Note: the PDK is modified. The flow below ran on ASAP7 with modified .lib files, in which the cells' delays, pin capacitances and power were randomly rescaled. The results are therefore not those of the original ASAP7. The other PDK files (.lef, .gds, wire RC) are unchanged.

$ cat src/rtl/imm_gen_stage.sv
// RISC-V immediate decode stage behind a 2-entry skid buffer (output register + skid register).
// Optional: define IMM_GEN_STATS_EN to add the illegal_cnt output-handshake counter.
module imm_gen_stage #(
    parameter int XLEN = 32
) (
    input  logic            clk,
    input  logic            rst,
    input  logic            flush,
    input  logic            in_valid,
    output logic            in_ready,
    input  logic [31:0]     in_inst,
    input  logic [XLEN-1:0] in_pc,
    output logic            out_valid,
    input  logic            out_ready,
    output logic [XLEN-1:0] out_imm,
    output logic [2:0]      out_fmt,
    output logic            out_illegal,
    output logic [XLEN-1:0] out_pc,
    output logic [XLEN-1:0] out_target
`ifdef IMM_GEN_STATS_EN
    ,
    output logic [31:0]     illegal_cnt
`endif
);

    typedef enum logic [2:0] {
        FMT_NONE = 3'd0,
        FMT_I    = 3'd1,
        FMT_S    = 3'd2,
        FMT_B    = 3'd3,
        FMT_U    = 3'd4,
        FMT_J    = 3'd5
    } fmt_e;

    typedef struct packed {
        logic [XLEN-1:0] imm;
        logic [2:0]      fmt;
        logic            illegal;
        logic [XLEN-1:0] pc;
        logic [XLEN-1:0] target;
    } entry_t;

    localparam logic [6:0] OP_IMM    = 7'b0010011;
    localparam logic [6:0] OP_LOAD   = 7'b0000011;
    localparam logic [6:0] OP_JALR   = 7'b1100111;
    localparam logic [6:0] OP_SYSTEM = 7'b1110011;
    localparam logic [6:0] OP_FENCE  = 7'b0001111;
    localparam logic [6:0] OP_STORE  = 7'b0100011;
    localparam logic [6:0] OP_BRANCH = 7'b1100011;
    localparam logic [6:0] OP_LUI    = 7'b0110111;
    localparam logic [6:0] OP_AUIPC  = 7'b0010111;
    localparam logic [6:0] OP_JAL    = 7'b1101111;
    localparam logic [6:0] OP_REG    = 7'b0110011;

    fmt_e            w_fmt;
    logic            w_illegal;
    logic [XLEN-1:0] w_imm;
    logic            w_is_shift;
    entry_t          w_entry;
    logic            w_accept;
    logic            w_out_load;

    entry_t          r_out;
    entry_t          r_skid;
    logic            r_out_valid;
    logic            r_skid_valid;
    logic            r_in_ready;

    assign w_is_shift = (in_inst[14:12] == 3'b001) || (in_inst[14:12] == 3'b101);

    // NOTE: every always_comb output gets a default first so no path can infer a latch.
    always_comb begin
        w_fmt     = FMT_NONE;
        w_illegal = 1'b0;
        w_imm     = '0;
        case (in_inst[6:0])
            OP_IMM: begin
                w_fmt = FMT_I;
                if (w_is_shift) begin
                    // Shift immediates are an unsigned shamt; RV64 widens it by one bit.
                    if (XLEN == 64) w_imm = {{(XLEN-6){1'b0}}, in_inst[25:20]};
                    else            w_imm = {{(XLEN-5){1'b0}}, in_inst[24:20]};
                end else begin
                    w_imm = {{(XLEN-12){in_inst[31]}}, in_inst[31:20]};
                end
            end
            OP_LOAD, OP_JALR, OP_SYSTEM, OP_FENCE: begin
                w_fmt = FMT_I;
                w_imm = {{(XLEN-12){in_inst[31]}}, in_inst[31:20]};
            end
            OP_STORE: begin
                w_fmt = FMT_S;
                w_imm = {{(XLEN-12){in_inst[31]}}, in_inst[31:25], in_inst[11:7]};
            end
            OP_BRANCH: begin
                w_fmt = FMT_B;
                w_imm = {{(XLEN-13){in_inst[31]}}, in_inst[31], in_inst[7],
                         in_inst[30:25], in_inst[11:8], 1'b0};
            end
            OP_LUI, OP_AUIPC: begin
                w_fmt = FMT_U;
                w_imm = {{(XLEN-32){in_inst[31]}}, in_inst[31:12], 12'b0};
            end
            OP_JAL: begin
                w_fmt = FMT_J;
                w_imm = {{(XLEN-21){in_inst[31]}}, in_inst[31], in_inst[19:12],
                         in_inst[20], in_inst[30:21], 1'b0};
            end
            OP_REG: begin
                w_fmt = FMT_NONE;
            end
            default: begin
                w_fmt     = FMT_NONE;
                w_illegal = 1'b1;
            end
        endcase
    end

    always_comb begin
        w_entry         = '0;
        w_entry.imm     = w_imm;
        w_entry.fmt     = w_fmt;
        w_entry.illegal = w_illegal;
        w_entry.pc      = in_pc;
        w_entry.target  = in_pc + w_imm;
    end

    assign w_accept   = in_valid && r_in_ready;
    assign w_out_load = !r_out_valid || out_ready;

    // NOTE: state registers use non-blocking assignments so every flop samples pre-edge values.
    always_ff @(posedge clk) begin
        if (rst) begin
            r_out_valid  <= 1'b0;
            r_skid_valid <= 1'b0;
            r_in_ready   <= 1'b0;
            r_out        <= '0;
        end else if (flush) begin
            r_out_valid  <= 1'b0;
            r_skid_valid <= 1'b0;
            r_in_ready   <= 1'b1;
        end else if (w_out_load) begin
            r_in_ready <= 1'b1;
            if (r_skid_valid) begin
                r_out        <= r_skid;
                r_out_valid  <= 1'b1;
                r_skid_valid <= 1'b0;
            end else begin
                r_out_valid <= w_accept;
                if (w_accept) r_out <= w_entry;
            end
        end else if (w_accept) begin
            // Output is stalled: park the new entry and stop accepting.
            r_skid_valid <= 1'b1;
            r_in_ready   <= 1'b0;
        end
    end

    // NOTE: skid payload carries no reset; r_skid_valid alone says whether it means anything.
    always_ff @(posedge clk) begin
        if (w_accept && !w_out_load) r_skid <= w_entry;
    end

`ifdef IMM_GEN_STATS_EN
    logic [31:0] r_illegal_cnt;

    always_ff @(posedge clk) begin
        if (rst) begin
            r_illegal_cnt <= '0;
        end else if (r_out_valid && out_ready && r_out.illegal) begin
            r_illegal_cnt <= r_illegal_cnt + 32'd1;
        end
    end

    assign illegal_cnt = r_illegal_cnt;
`endif

    assign in_ready    = r_in_ready;
    assign out_valid   = r_out_valid;
    assign out_imm     = r_out.imm;
    assign out_fmt     = r_out.fmt;
    assign out_illegal = r_out.illegal;
    assign out_pc      = r_out.pc;
    assign out_target  = r_out.target;

endmodule

$ cat config.mk
export PLATFORM = asap7
export DESIGN_NAME = imm_gen_stage
export DESIGN_NICKNAME = d
export VERILOG_FILES = /design/src/rtl/imm_gen_stage.sv
export SDC_FILE = /design/constraint.sdc
export NUM_CORES = 1
export LEC_CHECK = 0
export ABC_CLOCK_PERIOD_IN_PS = 1008
export BUFFER_PORTS_ARGS = -buffer_cell BUFx2_ASAP7_75t_R
export CORE_UTILIZATION = 40
export CORNER = WC
export CTS_BUF_LIST = BUFx8_ASAP7_75t_R
export CTS_CLUSTER_SIZE = 28
export DETAILED_ROUTE_END_ITERATION = 16
export REMOVE_ABC_BUFFERS = 1
export SKIP_LAST_GASP = 1
export SLEW_MARGIN = 40
export SYNTH_ARGS = -nofsm -noshare
export SYNTH_HDL_FRONTEND = slang
export SYNTH_SLANG_ARGS = --single-unit
export WC_NLDM_LIB_FILES = /design/modified/asap7sc7p5t_AO_RVT_SS_nldm_211120.lib /design/modified/asap7sc7p5t_INVBUF_RVT_SS_nldm_220122.lib /design/modified/asap7sc7p5t_OA_RVT_SS_nldm_211120.lib /design/modified/asap7sc7p5t_SIMPLE_RVT_SS_nldm_211120.lib /design/modified/asap7sc7p5t_SEQ_RVT_SS_nldm_220123.lib
$ cat constraint.sdc
# times in ps, capacitances in fF
create_clock -name clk -period 1008 [get_ports clk]
set_input_delay 201.6 -clock clk [delete_from_list [all_inputs] [get_ports clk]]
set_output_delay 201.6 -clock clk [all_outputs]
set_load 3 [all_outputs]
$ cat asap7_excerpts/config.mk
# From asap7/config.mk (excerpt)
# A value set with ?= is a default, which the design's own settings replace.
export DONT_USE_CELLS          = *x1p*_ASAP7* *xp*_ASAP7*
export DONT_USE_CELLS          += SDF* ICG*
export PLACE_DENSITY ?= 0.60
export MIN_ROUTING_LAYER       ?= M2
export MIN_CLK_ROUTING_LAYER   ?= M4
export MAX_ROUTING_LAYER       ?= M7
$ cat asap7_excerpts/tech.lef
# From asap7/lef/asap7_tech_1x_201209.lef (excerpt)
LAYER M1
  TYPE ROUTING ;
  DIRECTION VERTICAL ;
  PITCH 0.036 ;
  WIDTH 0.018 ;
END M1
LAYER M2
  TYPE ROUTING ;
  DIRECTION HORIZONTAL ;
  WIDTH 0.018 ;
  PITCH 0.045 0.036 ;
END M2
LAYER M3
  TYPE ROUTING ;
  DIRECTION VERTICAL ;
  PITCH 0.036 ;
  WIDTH 0.018 ;
END M3
LAYER M4
  TYPE ROUTING ;
  DIRECTION HORIZONTAL ;
  PITCH 0.048 ;
  WIDTH 0.024 ;
END M4
LAYER M5
  TYPE ROUTING ;
  DIRECTION VERTICAL ;
  PITCH 0.048 ;
  WIDTH 0.024 ;
END M5
LAYER M6
  TYPE ROUTING ;
  DIRECTION HORIZONTAL ;
  PITCH 0.064 ;
  WIDTH 0.032 ;
END M6
LAYER M7
  TYPE ROUTING ;
  DIRECTION VERTICAL ;
  PITCH 0.064 ;
  WIDTH 0.032 ;
  TYPE ROUTING ;
  DIRECTION VERTICAL ;
END M7
# From asap7/lef/asap7sc7p5t_28_R_1x_220121a.lef (excerpt)
SITE asap7sc7p5t
  CLASS CORE ;
  SIZE 0.054 BY 0.270 ;
END asap7sc7p5t
$ cat asap7_excerpts/setRC.tcl
# From asap7/setRC.tcl (excerpt)
# Resistance in kohm and capacitance in fF, per um of wire. Final timing uses extracted values instead.
set_layer_rc -layer M2 -resistance 4.62311E-02 -capacitance 1.84542E-01
set_layer_rc -layer M3 -resistance 3.63251E-02 -capacitance 1.53955E-01
set_layer_rc -layer M4 -resistance 2.03083E-02 -capacitance 1.89434E-01
set_layer_rc -layer M5 -resistance 1.93005E-02 -capacitance 1.71593E-01
set_layer_rc -layer M6 -resistance 1.18619E-02 -capacitance 1.76146E-01
set_layer_rc -layer M7 -resistance 1.25311E-02 -capacitance 1.47030E-01
set_wire_rc -signal -resistance 3.23151E-02 -capacitance 1.73323E-01
set_wire_rc -clock -resistance 5.13971E-02 -capacitance 1.44549E-01
$ cat asap7_excerpts/modified/cells.lib
/* modified .lib: these are not the original PDK's values */
/* Excerpt of the modified library that the flow read. It holds, for a selection of cell families,
   the type with the most instances after synthesis of run 1. It also covers part of the worst setup
   path after synthesis of run 1. Some of that path's arcs have their delay table, with only the
   index points near the path's slews and loads. Where several tables fit an arc's edges, the
   slowest sets its delay; tables that set no delay on this path are left out. Further tables are
   examples, with their first few index points only. Units and nominal conditions, the same in each
   file, are given once. Everything else is left out. */
/* /design/modified/asap7sc7p5t_AO_RVT_SS_nldm_211120.lib (modified) */
library (asap7sc7p5t_AO_RVT_SS_nldm_211120) {
  delay_model : table_lookup;
  capacitive_load_unit (1,ff);
  leakage_power_unit : "1pW";
  time_unit : "1ps";
  voltage_unit : "1V";
  nom_voltage : 0.63;
  lu_table_template (delay_template_7x7_x1) {
    variable_1 : input_net_transition;
    variable_2 : total_output_net_capacitance;
  }
  power_lut_template (power_template_7x7_x1) {
    variable_1 : input_transition_time;
    variable_2 : total_output_net_capacitance;
  }
  cell (AO21x1_ASAP7_75t_R) {
    area : 0.08748;
    leakage_power () {
      value : 1755.13;
    }
    pin (Y) {
      direction : output;
      function : "(A1 * A2) + (B)";
      internal_power () {
        related_pin : "B";
        when : "(!A1 * !A2)";
        rise_power (power_template_7x7_x1) {
          index_1 ("5, 10, 20");
          index_2 ("0.72, 1.44");
          values ( \
            "0.0718336, 0.0741901", \
            "0.0697529, 0.0722005", \
            "0.0659271, 0.0680928" \
          );
        }
      }
    }
    pin (A1) {
      direction : input;
      capacitance : 0.493926;
    }
    pin (A2) {
      direction : input;
      capacitance : 0.507122;
    }
    pin (B) {
      direction : input;
      capacitance : 0.507975;
    }
  }
  cell (AO221x1_ASAP7_75t_R) {
    area : 0.1458;
    pin (Y) {
      direction : output;
      function : "(A1 * A2) + (B1 * B2) + (C)";
      timing () {
        related_pin : "B2";
        timing_sense : positive_unate;
        timing_type : combinational;
        when : "(A1 * !A2 * B1 * !C)";
        cell_fall (delay_template_7x7_x1) {
          index_1 ("10, 20, 40");
          index_2 ("1.44, 2.88, 5.76");
          values ( \
            "43.9016, 52.0258, 66.0657", \
            "45.9766, 54.1333, 68.1359", \
            "51.0011, 59.2163, 73.1952" \
          );
        }
      }
    }
    pin (A1) {
      direction : input;
      capacitance : 0.419669;
    }
    pin (A2) {
      direction : input;
      capacitance : 0.388481;
    }
    pin (B1) {
      direction : input;
      capacitance : 0.46431;
    }
    pin (B2) {
      direction : input;
      capacitance : 0.433019;
    }
    pin (C) {
      direction : input;
      capacitance : 0.429979;
    }
  }
}
/* /design/modified/asap7sc7p5t_INVBUF_RVT_SS_nldm_220122.lib (modified) */
library (asap7sc7p5t_INVBUF_RVT_SS_nldm_211120) {
  lu_table_template (delay_template_7x7_x1) {
    variable_1 : input_net_transition;
    variable_2 : total_output_net_capacitance;
  }
  cell (BUFx2_ASAP7_75t_R) {
    area : 0.0729;
    leakage_power () {
      value : 2640.26;
    }
    pin (Y) {
      direction : output;
      function : "A";
      timing () {
        related_pin : "A";
        timing_sense : positive_unate;
        timing_type : combinational;
        cell_fall (delay_template_7x7_x1) {
          index_1 ("40, 80, 160");
          index_2 ("2.88, 5.76");
          values ( \
            "34.8235, 40.9612", \
            "43.7198, 50.0936", \
            "55.4516, 62.1596" \
          );
        }
      }
    }
    pin (A) {
      direction : input;
      capacitance : 0.501435;
    }
  }
  cell (INVx1_ASAP7_75t_R) {
    area : 0.04374;
    leakage_power () {
      value : 1569.89;
    }
    pin (Y) {
      direction : output;
      function : "!A";
      timing () {
        related_pin : "A";
        timing_sense : negative_unate;
        timing_type : combinational;
        cell_rise (delay_template_7x7_x1) {
          index_1 ("10, 20, 40");
          index_2 ("1.44, 2.88");
          values ( \
            "15.1111, 23.6358", \
            "18.4265, 26.9704", \
            "24.6801, 33.9533" \
          );
        }
      }
    }
    pin (A) {
      direction : input;
      capacitance : 0.590341;
    }
  }
}
/* /design/modified/asap7sc7p5t_OA_RVT_SS_nldm_211120.lib (modified) */
library (asap7sc7p5t_OA_RVT_SS_nldm_211120) {
  lu_table_template (delay_template_7x7_x1) {
    variable_1 : input_net_transition;
    variable_2 : total_output_net_capacitance;
  }
  power_lut_template (power_template_7x7_x1) {
    variable_1 : input_transition_time;
    variable_2 : total_output_net_capacitance;
  }
  cell (OA211x2_ASAP7_75t_R) {
    area : 0.11664;
    leakage_power () {
      value : 4736.36;
    }
    pin (Y) {
      direction : output;
      function : "(A1 * B * C) + (A2 * B * C)";
      timing () {
        related_pin : "A2";
        timing_sense : positive_unate;
        timing_type : combinational;
        cell_fall (delay_template_7x7_x1) {
          index_1 ("10, 20, 40");
          index_2 ("1.44, 2.88");
          values ( \
            "44.0057, 49.3875", \
            "46.1585, 51.5275", \
            "51.2597, 56.6284" \
          );
        }
      }
      internal_power () {
        related_pin : "C";
        when : "(!A1 * A2 * B)";
        rise_power (power_template_7x7_x1) {
          index_1 ("5, 10");
          index_2 ("1.44, 2.88");
          values ( \
            "0.188907, 0.193858", \
            "0.188019, 0.192984" \
          );
        }
      }
    }
    pin (A1) {
      direction : input;
      capacitance : 0.330338;
    }
    pin (A2) {
      direction : input;
      capacitance : 0.351424;
    }
    pin (B) {
      direction : input;
      capacitance : 0.266408;
    }
    pin (C) {
      direction : input;
      capacitance : 0.273864;
    }
  }
}
/* /design/modified/asap7sc7p5t_SIMPLE_RVT_SS_nldm_211120.lib (modified) */
library (asap7sc7p5t_SIMPLE_RVT_SS_nldm_211120) {
  lu_table_template (delay_template_7x7_x1) {
    variable_1 : input_net_transition;
    variable_2 : total_output_net_capacitance;
  }
  cell (AND2x2_ASAP7_75t_R) {
    area : 0.08748;
    leakage_power () {
      value : 4291.07;
    }
    pin (Y) {
      direction : output;
      function : "(A * B)";
    }
    pin (A) {
      direction : input;
      capacitance : 0.340097;
    }
    pin (B) {
      direction : input;
      capacitance : 0.372695;
    }
  }
  cell (AND2x4_ASAP7_75t_R) {
    area : 0.1458;
    pin (Y) {
      direction : output;
      function : "(A * B)";
      timing () {
        related_pin : "B";
        timing_sense : positive_unate;
        timing_type : combinational;
        cell_fall (delay_template_7x7_x1) {
          index_1 ("10, 20, 40");
          index_2 ("2.88, 5.76");
          values ( \
            "33.7193, 39.1446", \
            "37.9307, 43.3384", \
            "46.2095, 51.4736" \
          );
        }
      }
    }
    pin (A) {
      direction : input;
      capacitance : 0.724138;
    }
    pin (B) {
      direction : input;
      capacitance : 0.695303;
    }
  }
  cell (FAx1_ASAP7_75t_R) {
    area : 0.20412;
    pin (CON) {
      direction : output;
      function : "(!A * !B) + (!A * !CI) + (!B * !CI)";
      timing () {
        related_pin : "B";
        timing_sense : negative_unate;
        timing_type : combinational;
        when : "(A * !CI)";
        cell_fall (delay_template_7x7_x1) {
          index_1 ("20, 40");
          index_2 ("1.44, 2.88, 5.76");
          values ( \
            "28.3895, 39.1117, 60.4062", \
            "34.0705, 44.9122, 65.936" \
          );
        }
      }
    }
    pin (SN) {
      direction : output;
      function : "(A * B * !CI) + (A * !B * CI) + (!A * B * CI) + (!A * !B * !CI)";
    }
    pin (A) {
      direction : input;
      capacitance : 1.51328;
    }
    pin (B) {
      direction : input;
      capacitance : 1.65579;
    }
    pin (CI) {
      direction : input;
      capacitance : 1.25649;
    }
  }
  cell (MAJx2_ASAP7_75t_R) {
    area : 0.13122;
    leakage_power () {
      value : 3847.63;
    }
    pin (Y) {
      direction : output;
      function : "(A * B) + (A * C) + (B * C)";
    }
    pin (A) {
      direction : input;
      capacitance : 0.500292;
    }
    pin (B) {
      direction : input;
      capacitance : 0.941607;
    }
    pin (C) {
      direction : input;
      capacitance : 0.794359;
    }
  }
  cell (NAND2x1_ASAP7_75t_R) {
    area : 0.08748;
    leakage_power () {
      value : 1550.25;
    }
    pin (Y) {
      direction : output;
      function : "(!A) + (!B)";
      timing () {
        related_pin : "A";
        timing_sense : negative_unate;
        timing_type : combinational;
        cell_rise (delay_template_7x7_x1) {
          index_1 ("5, 10");
          index_2 ("0.72, 1.44, 2.88");
          values ( \
            "9.51061, 12.5263, 18.4306", \
            "10.5553, 13.5968, 19.5257" \
          );
        }
      }
    }
    pin (A) {
      direction : input;
      capacitance : 0.712172;
    }
    pin (B) {
      direction : input;
      capacitance : 0.711822;
    }
  }
  cell (NOR2x1_ASAP7_75t_R) {
    area : 0.08748;
    leakage_power () {
      value : 1582.46;
    }
    pin (Y) {
      direction : output;
      function : "(!A * !B)";
      timing () {
        related_pin : "A";
        timing_sense : negative_unate;
        timing_type : combinational;
        cell_rise (delay_template_7x7_x1) {
          index_1 ("5, 10, 20");
          index_2 ("0.72, 1.44, 2.88");
          values ( \
            "12.4108, 16.5494, 24.7362", \
            "13.8634, 18.0326, 26.2531", \
            "16.378, 20.5784, 28.8489" \
          );
        }
      }
    }
    pin (A) {
      direction : input;
      capacitance : 0.676948;
    }
    pin (B) {
      direction : input;
      capacitance : 0.688071;
    }
  }
  cell (OR2x2_ASAP7_75t_R) {
    area : 0.08748;
    leakage_power () {
      value : 1893.61;
    }
    pin (Y) {
      direction : output;
      function : "(A) + (B)";
      timing () {
        related_pin : "A";
        timing_sense : positive_unate;
        timing_type : combinational;
        cell_rise (delay_template_7x7_x1) {
          index_1 ("5, 10, 20");
          index_2 ("1.44, 2.88");
          values ( \
            "20.1436, 24.241", \
            "21.5977, 25.6912", \
            "24.3529, 28.4359" \
          );
        }
      }
    }
    pin (A) {
      direction : input;
      capacitance : 0.439922;
    }
    pin (B) {
      direction : input;
      capacitance : 0.452744;
    }
  }
  cell (XNOR2x2_ASAP7_75t_R) {
    area : 0.16038;
    leakage_power () {
      value : 6330.32;
    }
    pin (Y) {
      direction : output;
      function : "(A * B) + (!A * !B)";
    }
    pin (A) {
      direction : input;
      capacitance : 0.884147;
    }
    pin (B) {
      direction : input;
      capacitance : 0.841615;
    }
  }
  cell (XOR2x2_ASAP7_75t_R) {
    area : 0.16038;
    pin (Y) {
      direction : output;
      function : "(A * !B) + (!A * B)";
      timing () {
        related_pin : "B";
        timing_sense : negative_unate;
        timing_type : combinational;
        when : "A";
        cell_rise (delay_template_7x7_x1) {
          index_1 ("10, 20, 40");
          index_2 ("1.44, 2.88");
          values ( \
            "35.8285, 40.1327", \
            "38.37, 42.6779", \
            "43.152, 47.4479" \
          );
        }
      }
    }
    pin (A) {
      direction : input;
      capacitance : 0.83031;
    }
    pin (B) {
      direction : input;
      capacitance : 0.883133;
    }
  }
}
/* /design/modified/asap7sc7p5t_SEQ_RVT_SS_nldm_220123.lib (modified) */
library (asap7sc7p5t_SEQ_RVT_SS_nldm_220123) {
  lu_table_template (delay_template_7x7) {
    variable_1 : input_net_transition;
    variable_2 : total_output_net_capacitance;
  }
  power_lut_template (passive_power_template_7x1) {
    variable_1 : input_transition_time;
  }
  cell (DFFHQNx1_ASAP7_75t_R) {
    area : 0.2916;
    leakage_power () {
      value : 3431.58;
    }
    pin (QN) {
      direction : output;
      function : "IQN";
      timing () {
        related_pin : "CLK";
        timing_sense : non_unate;
        timing_type : rising_edge;
        cell_rise (delay_template_7x7) {
          index_1 ("5, 10");
          index_2 ("0.72, 1.44, 2.88");
          values ( \
            "67.5156, 75.004, 87.2659", \
            "69.2865, 76.7698, 89.0374" \
          );
        }
      }
    }
    pin (CLK) {
      direction : input;
      capacitance : 0.352844;
      internal_power () {
        when : "(!D * !QN)";
        fall_power (passive_power_template_7x1) {
          index_1 ("5, 10, 20");
          values ( \
            "0.43325, 0.431231, 0.427298" \
          );
        }
      }
    }
    pin (D) {
      direction : input;
      capacitance : 0.414534;
    }
    ff (IQN,IQNN) {
      clocked_on : "CLK";
      next_state : "!D";
    }
  }
}
The following results are with the modified .lib, not the original.
After elaboration in Yosys (flattened, before gate mapping)
Index checks and enable logic that the tools add are counted.
- register bits: 203
- input port bits: 69
- output and inout port bits: 102
- add/subtract/negate cells: 1
- equality and inequality tests: 13
- muxes and demuxes: 10
- bitwise gates (word level): 1
- reduce and logical (&&, ||, !) cells: 15
- operator list (kind ; count):
    $mux 100 ; 2
    $pmux 32 s6 ; 1
    $add 32x32->32 ; 1
    $mux 32 ; 1
    $eq 7x7->1 const B ; 4
    $eq 7x6->1 const B ; 3
    $pmux 3 s5 ; 1
    $eq 7x5->1 const B ; 2
    $reduce_or 11->1 ; 1
    $eq 7x2->1 const B ; 1
    $eq 7x4->1 const B ; 1
    $mux 1 ; 5
    $reduce_or 5->1 ; 1
    $reduce_or 2->1 ; 2
    $reduce_or 4->1 ; 1
    $eq 3x1->1 const B ; 1
    $eq 3x3->1 const B ; 1
    $reduce_and 3->1 ; 1
    $reduce_bool 3->1 ; 1
    $reduce_or 3->1 ; 1
    $logic_and 1x1->1 ; 2
    $logic_not 1->1 ; 2
    $logic_or 1x1->1 ; 2
    $reduce_bool 2->1 ; 1
    $not 1->1 ; 1

Depth between registers and ports, before layout
Gate-level depths: netlist of run 1.
- word-level depth: 7
- gate-level depth with buffers: 16

Least setup slack after synthesis of run 1
Ideal clock, no wire load.
- path type: input -> register
- from: in in_inst[6]
- to: reg r_out (netlist bit out_target[26])
- library setup time: 27.7 ps
- arrival time: 779.9 ps
- data required time: 980.3 ps
- slack: 200.5 ps
- stages on the path: 15
- cell sequence: AND2x2 -> AND2x4 -> AO221x1 -> BUFx2 -> OA21x2 -> INVx1 -> FAx1 -> MAJx2 -> OA211x2 -> OA21x2 -> AO221x1 -> AO221x1 -> AO21x1 -> XOR2x2 -> AO21x1
- cells in the longest elaborated chain, start to end: 6
- elaborated cells between the ends (all ways): 16
- those cells by class: add/sub: 1; eq/ne: 10; mux: 3; reduce/logical: 2
- ends and longest elaborated chain (item ; line ; RTL):
    from (decl) ; 11 ; input logic [31:0] in_inst,
    $eq 7x2->1 (tied with other cells) ; 76 ; case (in_inst[6:0])
    $reduce_or 4->1 / $reduce_or 2->1 (equally long branches) ; n/a ;
    $pmux 32 s6 (*) ; 76 ;
    $add 32x32->32 (*) ; 125 ; w_entry.target = in_pc + w_imm;
    $mux 100 (*) ; 150 ; if (w_accept) r_out <= w_entry;
    $mux 100 (*) ; 144 ; if (r_skid_valid) begin
    to (signal assigned) ; 145 ; r_out <= r_skid;
    to (signal assigned) ; 150 ;
    to (decl) ; 63 ; entry_t r_out;
Every way passes the cells marked *; elsewhere a longest branch is shown, timed or not. The select of a mux whose other input is x is not followed.
A chain may end at the register's enable or synchronous reset.

Worst setup path after layout of run 1
- from: in in_inst[2]
- to: reg r_out (netlist bit out_target[31])
The elaborated chain is that of the path after synthesis.

The excerpt's cells in the synthesized netlist of run 1
- cells by type (cell ; count ; area (um^2)):
    DFFHQNx1 ; 203 ; 59.195
    AO21x1 ; 169 ; 14.784
    BUFx2 ; 154 ; 11.227
    INVx1 ; 148 ; 6.474
    NAND2x1 ; 130 ; 11.372
    OA211x2 ; 116 ; 13.530
    NOR2x1 ; 75 ; 6.561
    AND2x2 ; 54 ; 4.724
    OR2x2 ; 44 ; 3.849
    XNOR2x2 ; 32 ; 5.132
    MAJx2 ; 30 ; 3.937
    XOR2x2 ; 23 ; 3.689
    AO221x1 ; 15 ; 2.187
    AND2x4 ; 3 ; 0.437
    FAx1 ; 1 ; 0.204
    other types (26) ; 347 ; 44.075
    total ; 1544 ; 191.377

Slew, load and delay along the worst setup path after synthesis of run 1
Ideal clock, no wire load.
- path type: input -> register
- input arrival: 201.6 ps
- arc by arc (cell ; timing arc ; edge in and out ; input slew (ps) ; load (fF) ; arc delay (ps)):
    AND2x2 ; A to Y ; fall to fall ; 0.0 ; 1.94 ; 34.9
    AND2x4 ; B to Y ; fall to fall ; 21.0 ; 4.98 ; 42.3
    AO221x1 ; A2 to Y ; fall to fall ; 23.8 ; 3.50 ; 60.1
    BUFx2 ; A to Y ; fall to fall ; 41.3 ; 4.74 ; 39.1
    OA21x2 ; A1 to Y ; fall to fall ; 24.2 ; 2.47 ; 39.3
    INVx1 ; A to Y ; fall to rise ; 20.2 ; 1.65 ; 19.8
    FAx1 ; B to CON ; rise to fall ; 26.6 ; 1.70 ; 32.2
    MAJx2 ; B to Y ; fall to fall ; 43.5 ; 0.75 ; 43.5
    OA211x2 ; A2 to Y ; fall to fall ; 13.1 ; 1.56 ; 45.1
    OA21x2 ; A1 to Y ; fall to fall ; 22.1 ; 1.19 ; 34.7
    AO221x1 ; B2 to Y ; fall to fall ; 14.6 ; 1.84 ; 47.1
    AO221x1 ; B1 to Y ; fall to fall ; 27.2 ; 1.80 ; 49.0
    AO21x1 ; A1 to Y ; fall to fall ; 26.9 ; 0.88 ; 33.3
    XOR2x2 ; B to Y ; fall to rise ; 15.2 ; 1.00 ; 35.8
    AO21x1 ; A2 to Y ; rise to rise ; 12.3 ; 0.41 ; 22.0
- arrival time: 779.9 ps
- data required time: 980.3 ps
- slack: 200.5 ps

The following results are with the modified .lib, not the original.
==> impl_metrics.csv, run 1 <==
group,metric,value,unit
run_status,status,"complete, no violations",
finish,final_util,44.3,%
power,clockPowerShare,26.4,%
power,ir_worst_vdd,1030,uV
cts,cts_resized,0,
cts,root_buffer,"BUFx8",
critical_path,arrival,915,ps
timing,final_max_slew_viol_count,0,
cts,cts_buffer_depth,3,
finish,synthToLayoutAreaGrowth,9.02,%
timing,timing.final.crit_share,82.7,%
timing,tightestPinTransition,190,ps
timing,skew,5.33,ps
yosys,synth_ff_type,"DFFHQNx1",
grt,track_usage,9.71,%
placement,hpwl,3.43,mm
routing,drt-total-wl,4.69,mm
placement,place.gp.congestion,0.566,
cts,postCtsHoldBufs,0,
floorplanning,initial_core_util,40.6,%
yosys,async_flop_share,0,%
floorplanning,die_h,23.9,um
timing,tns,0,ps
routing,dr_wl_m3,2.14,mm
routing,drc,0,
cts,worstSkewPairLatency,88,ps
yosys,synth-seq-cells,203,
cts,cts.sinks,203,
floorplanning,chipWidth,23.9,um
grt,grt.overflow.total,0,
yosys,syn_area_per_cell,0.124,um2
routing,dr_wl_m4,373,um
cts,path_clk_slew,16,ps
critical_path,cp-start-kind,"input port",
routing,drtPass1Iterations,4,
timing,setup_viol,0,
routing,wl_per_cell,2.61,um
power,internal_power,339,uW
yosys,synth_common_cells,"DFFHQNx1, AO21x1, BUFx2",
cts,cts_setup_buffers,0,
yosys,synthCells,1544,
critical_path,crit_path_end_kind,"flop",
routing,drt-initial-drc-count,358,
critical_path,critPathKind,"in -> reg",
grt,grt_max_degree,77,
power,p_leak,3920,nW
flow_run,cap_violations,0,
yosys,synth.cell_area,191,um2
yosys,synth_cell_types,41,
routing,viasPerCell,7.88,
routing,top_layer,"M5",
floorplanning,core,471,um2
power,combPwrFrac,22.9,%
grt,grt_pass1_vias,12700,
cts,htreeDepth,1,
finish,num-nets-final,1688,
critical_path,timing.critical_path.required,1089,ps
finish,drive_above_1_share,38.6,%
placement,io_buffers,170,
hold_path,hp-class,"reg -> reg",
timing,maxSlewHeadroom,40.8,%
yosys,synthTopCellsByArea,"DFFHQNx1, AOI211x1, AO21x1",
grt,grt_pass1_wl,7.09,mm
power,p_switching,123,uW
power,p_per_area,2230,nW/um2
power,seqPwrFrac,50.7,%
yosys,yosys_warnings,1,
floorplanning,die_area,570,um2
yosys,yosys.area.top_type,"DFFHQNx1",
cts,cts_buffers,25,
power,p_total,466,uW
finish,num_antenna_cells,0,
timing,period_minus_slack,833,ps
yosys,ys_seq_area_share,30.9,%
cts,cts_tree,"built",
critical_path,path_max_fanout,10,
routing,antenna_left,0,
timing,grt_setup_unrepaired,"no",
timing,fmax,1200,MHz
timing,hold_viol_final,0,
yosys,yosysMostFrequentCell,"DFFHQNx1",
floorplanning,ios,171,
yosys,synth_top_area_share,30.9,%
routing,dr_total_vias,14100,
floorplanning,num_rows,80,
routing,wl_m2,1.98,mm
power,switching_share,26.3,%
==> metrics by stage <==
stage | hold slack [ps] | area [um2] | setup slack (ps) | std cells
after CTS | 80.7 | 206 | 186 | 1785
after detailed placement | 79.2 | 200 | 96.3 | 1742
after floorplan | 76.6 | 180 | -556 | 1386
after global placement | 79.7 | 198 | 101 | 1731
final | 79.4 | 209 | 175 | 1794
after global routing | 82.9 | 209 | 164 | 1794
==> cell usage in the layout, fill, tap and decap left out, types with 30 or more instances in the layout <==
master / netlist / layout
AND2x2: 54 / 54
AND3x1: 40 / 40
AO21x1: 169 / 169
AOI211x1: 87 / 87
BUFx2: 154 / 176
BUFx8: 0 / 30
DFFHQNx1: 203 / 202
INVx1: 148 / 155
MAJx2: 30 / 30
NAND2x1: 130 / 130
NOR2x1: 75 / 75
OA211x2: 116 / 116
OA21x2: 74 / 74
OR2x2: 44 / 44
XNOR2x2: 32 / 32
==> power groups by stage <==
stage	Sequential, mW	Combinational [mW]	Clock (mW)
after floorplan	0.239	0.0833	0
after global placement	0.241	0.104	0
after detailed placement	0.241	0.105	0
after CTS	0.237	0.106	0.125
after global routing	0.238	0.113	0.132
final	0.237	0.107	0.123
==> cells by family after synthesis <==
family	count (synthesis)	synth area share, %
simple gates	412	19.5
fa+ha+maj	31	2.16
flops	203	30.9
xor+xnor	56	4.70
buf+inv	306	9.46
compound gates	536	33.2
==> per-layer routing <==
| layer | vias to the layer above | global-route usage [%] |
|---|---|---|
| M1 | 5481 | - |
| M2 | 7827 | 24.1 |
| M5 | 0 | 2.62 |
| M3 | 696 | 18.4 |
| M7 | - | 0 |
| M6 | 0 | 0 |
| M4 | 139 | 2.42 |
==> worst max-delay path: stages <==
cell and delay [ps]:
BUFx2 27, NOR2x1 31, AND5x1 130, AOI211x1 98
AO21x1 65, AOI221x1 67, AND2x4 59, AND3x1 48
AND4x2 74, AND5x1 75, OR3x1 23, OAI21x1 10
==> flip-flops by register name, summed over array words and instances, names as in the netlist <==
signal and flops:
in_ready 1, out_fmt 3, out_illegal 1, out_imm 32, out_pc 32, out_target 32, out_valid 1, r_skid 100
r_skid_valid 1
==> worst paths after layout <==
path | from | to | slack [ps] | cells past startpoint
setup reg to reg | r_skid_valid | out_target[28] | 474 | 6
hold reg to reg | out_pc[25] | out_pc[25] | 79 | 1
setup / recovery | in_inst[2] | out_target[31] | 175 | 12
hold / removal | out_pc[25] | out_pc[25] | 79 | 1
==> cell type report <==
type	instances	area [um2]
clock buffers	30	5.25
clock inverters	13	0.714
fillers	2403	263
inverters	148	6.50
multi-input cells	1035	114
flip-flops and latches	203	59.2
well taps	160	4.67
repair buffers	205	18.2
(Power assumes the default switching activity.)
==> run 2: changes to the inputs <==
- ABC_CLOCK_PERIOD_IN_PS: 1008 -> 720
- clock period: 1008 -> 720 ps (I/O delays scaled with it)
The following results are with the modified .lib, not the original.
==> run 2 against run 1 <==
  * Register-to-register slack worse by 190 ps
  * Design area up 4.5%
  * Non-clock buffer count up 146
  * Sequential share of layout area down 1.2 points
  * Combinational power up 44%
  * Flip-flop and latch count unchanged
  * Critical endpoint is now out_target[30]
  * Worst setup slack worse by 140 ps
  * Global-route usage up 0.14 points
  * Clock power up 34%
  * Final cell count up 8.1%
  * Wire length up 0.66%
  * Clock skew up 2.1 ps
==> impl_metrics.csv, run 2 (synthesized netlist as in run 1, its figures left out) <==
group,metric,value,unit
run_status,status,"complete, no violations",
routing,drt-initial-drc-count,321,
timing,maxSlewHeadroom,43.3,%
routing,drt-total-wl,4.72,mm
placement,place.gp.congestion,0.563,
power,p_per_area,2980,nW/um2
finish,regMostFlops,"r_skid",
floorplanning,num_rows,80,
timing,tightestPinTransition,181,ps
cts,cts_setup_buffers,0,
finish,final_common_cell,"BUFx2",
flow_run,cap_violations,0,
placement,post-place-ws,-51.1,ps
grt,track_usage,9.85,%
routing,viasPerCell,7.59,
floorplanning,chipWidth,23.9,um
cts,cts_buffer_depth,3,
cts,htreeDepth,1,
finish,num-nets-final,1834,
placement,dp_cells,1895,
routing,wl_per_cell,2.44,um
critical_path,cp-start-kind,"input port",
floorplanning,die_h,23.9,um
timing,worst_slack,35.3,ps
critical_path,path_max_fanout,9,
routing,wl_m2,1.95,mm
finish,register_area,59.2,um2
cts,cts_tree,"built",
critical_path,crit_path_end_kind,"flop",
power,clockPowerShare,25.4,%
routing,antenna_left,0,
timing,final_max_slew_viol_count,0,
power,internal_power,474,uW
timing,skew,7.40,ps
critical_path,cpMostUsedCell,"AO221x1",
power,p_switching,172,uW
timing,period_minus_slack,685,ps
timing,timing.final.crit_share,95.1,%
floorplanning,core,471,um2
cts,root_buffer,"BUFx8",
cts,cts_buffers,25,
power,p_leak,4220,nW
critical_path,critPathKind,"in -> reg",
finish,largest_reg_flops,100,
cts,worstSkewPairLatency,90,ps
finish,layout_common_cells,"BUFx2, DFFHQNx1, AO21x1, INVx1, NAND2x1",
finish,multi_input_area,114,um2
routing,dr_total_vias,14700,
critical_path,slowest_stage,"AO221x1",
power,ir_worst_vdd,1280,uV
floorplanning,ios,171,
timing,grt_setup_unrepaired,"no",
cts,path_clk_slew,16,ps
power,combPwrFrac,23.6,%
routing,drtPass1Iterations,4,
finish,num_antenna_cells,0,
timing,setup_viol,0,
finish,synthToLayoutAreaGrowth,14.0,%
timing,tns,0,ps
routing,dr_wl_m3,2.18,mm
finish,nFillCells,2431,
routing,drc,0,
critical_path,arrival,744,ps
timing,hold_viol_final,0,
routing,dr_wl_m4,409,um
power,switching_share,26.5,%
floorplanning,initial_core_util,40.6,%
cts,postCtsHoldBufs,0,
critical_path,timing.critical_path.required,779,ps
grt,grt_pass1_wl,7.24,mm
grt,grt_max_degree,109,
critical_path,worstPathCellList,"BUFx2 -> BUFx3 -> AND4x2 -> AND3x1 -> AO221x1 -> OA21x2 -> XNOR2x2 -> OA211x2 -> OA21x2 -> AO221x1 -> AO221x1 -> AO21x1 -> XNOR2x2 -> AOI211x1",
critical_path,max_stage_delay,73,ps
placement,hpwl,3.53,mm
cts,cts_resized,0,
placement,io_buffers,170,
floorplanning,die_area,570,um2
finish,fin_cells,1939,
hold_path,hp-class,"reg -> reg",
power,seqPwrFrac,51.0,%
finish,drive_above_1_share,43.6,%
cts,cts.sinks,203,
grt,grt.overflow.total,0,
timing,fmax,1460,MHz
grt,grt_pass1_vias,13500,
## run 2: cell types whose count changed in the layout (fill, tap and decap cells not counted), moves of 3 or more
| cell | previous run | this run |
|---|---|---|
| BUFx12f | 4 | 0 |
| BUFx3 | 6 | 21 |
| BUFx5 | 4 | 1 |
| BUFx6f | 5 | 14 |
| BUFx2 | 176 | 307 |
| BUFx16f | 5 | 2 |
| INVx2 | 0 | 4 |
| BUFx12 | 3 | 0 |
## run 2: worst max-delay path, delay by kind of cell
| family | cells | cell delay, ps |
|---|---|---|
| AOI/OAI and AO/OA | 8 | 362 |
| xor gates and xnor gates | 2 | 71 |
| and+or+nand+nor | 2 | 126 |
| buffers and inverters | 2 | 37 |
## run 2: layer usage
layer,vias to the layer above,track usage (%),share of wire [%]
M7,-,0,0
M6,0,0,0
M5,0,2.64,4.0
M4,136,2.63,8.7
M3,742,19.0,46
M2,8064,23.9,41
M1,5772,-,-
## run 2: final cells by class
cell class              instances  share of cell area [%]
multi-input cells            1035                    52.3
inverters                     148                    2.97
clock buffers                  28                    2.25
clock inverters                14                   0.354
flip-flops and latches        203                    27.2
well taps                     160                    2.14
repair buffers                351                    12.8
## run 2: power groups by stage
stage               registers [mW]  logic (mW)  clock network [mW]
floorplan                    0.335       0.116                   0
global placement             0.337       0.151                   0
detailed placement           0.337       0.153                   0
CTS                          0.331       0.154               0.168
global route                 0.333       0.162               0.178
finish                       0.331       0.154               0.165
## run 2: final timing paths
path                 from  depth (start not counted)              to  slack (ps)
max reg2reg  r_skid_valid                          6  out_target[27]         281
max            in_inst[1]                         14  out_target[30]          35
min reg2reg    out_imm[6]                          1      out_imm[6]          79
min            out_imm[6]                          1      out_imm[6]          79
## run 2: metrics by stage
step	hold WS, ps	area, um2	utilization, %	total power [mW]
global route	78.8	218	46.3	0.673
finish	79.4	218	46.3	0.650
global placement	79.8	210	44.6	0.488
CTS	79.6	218	46.2	0.653
detailed placement	79.3	212	45.0	0.490
floorplan	76.6	180	-	0.450
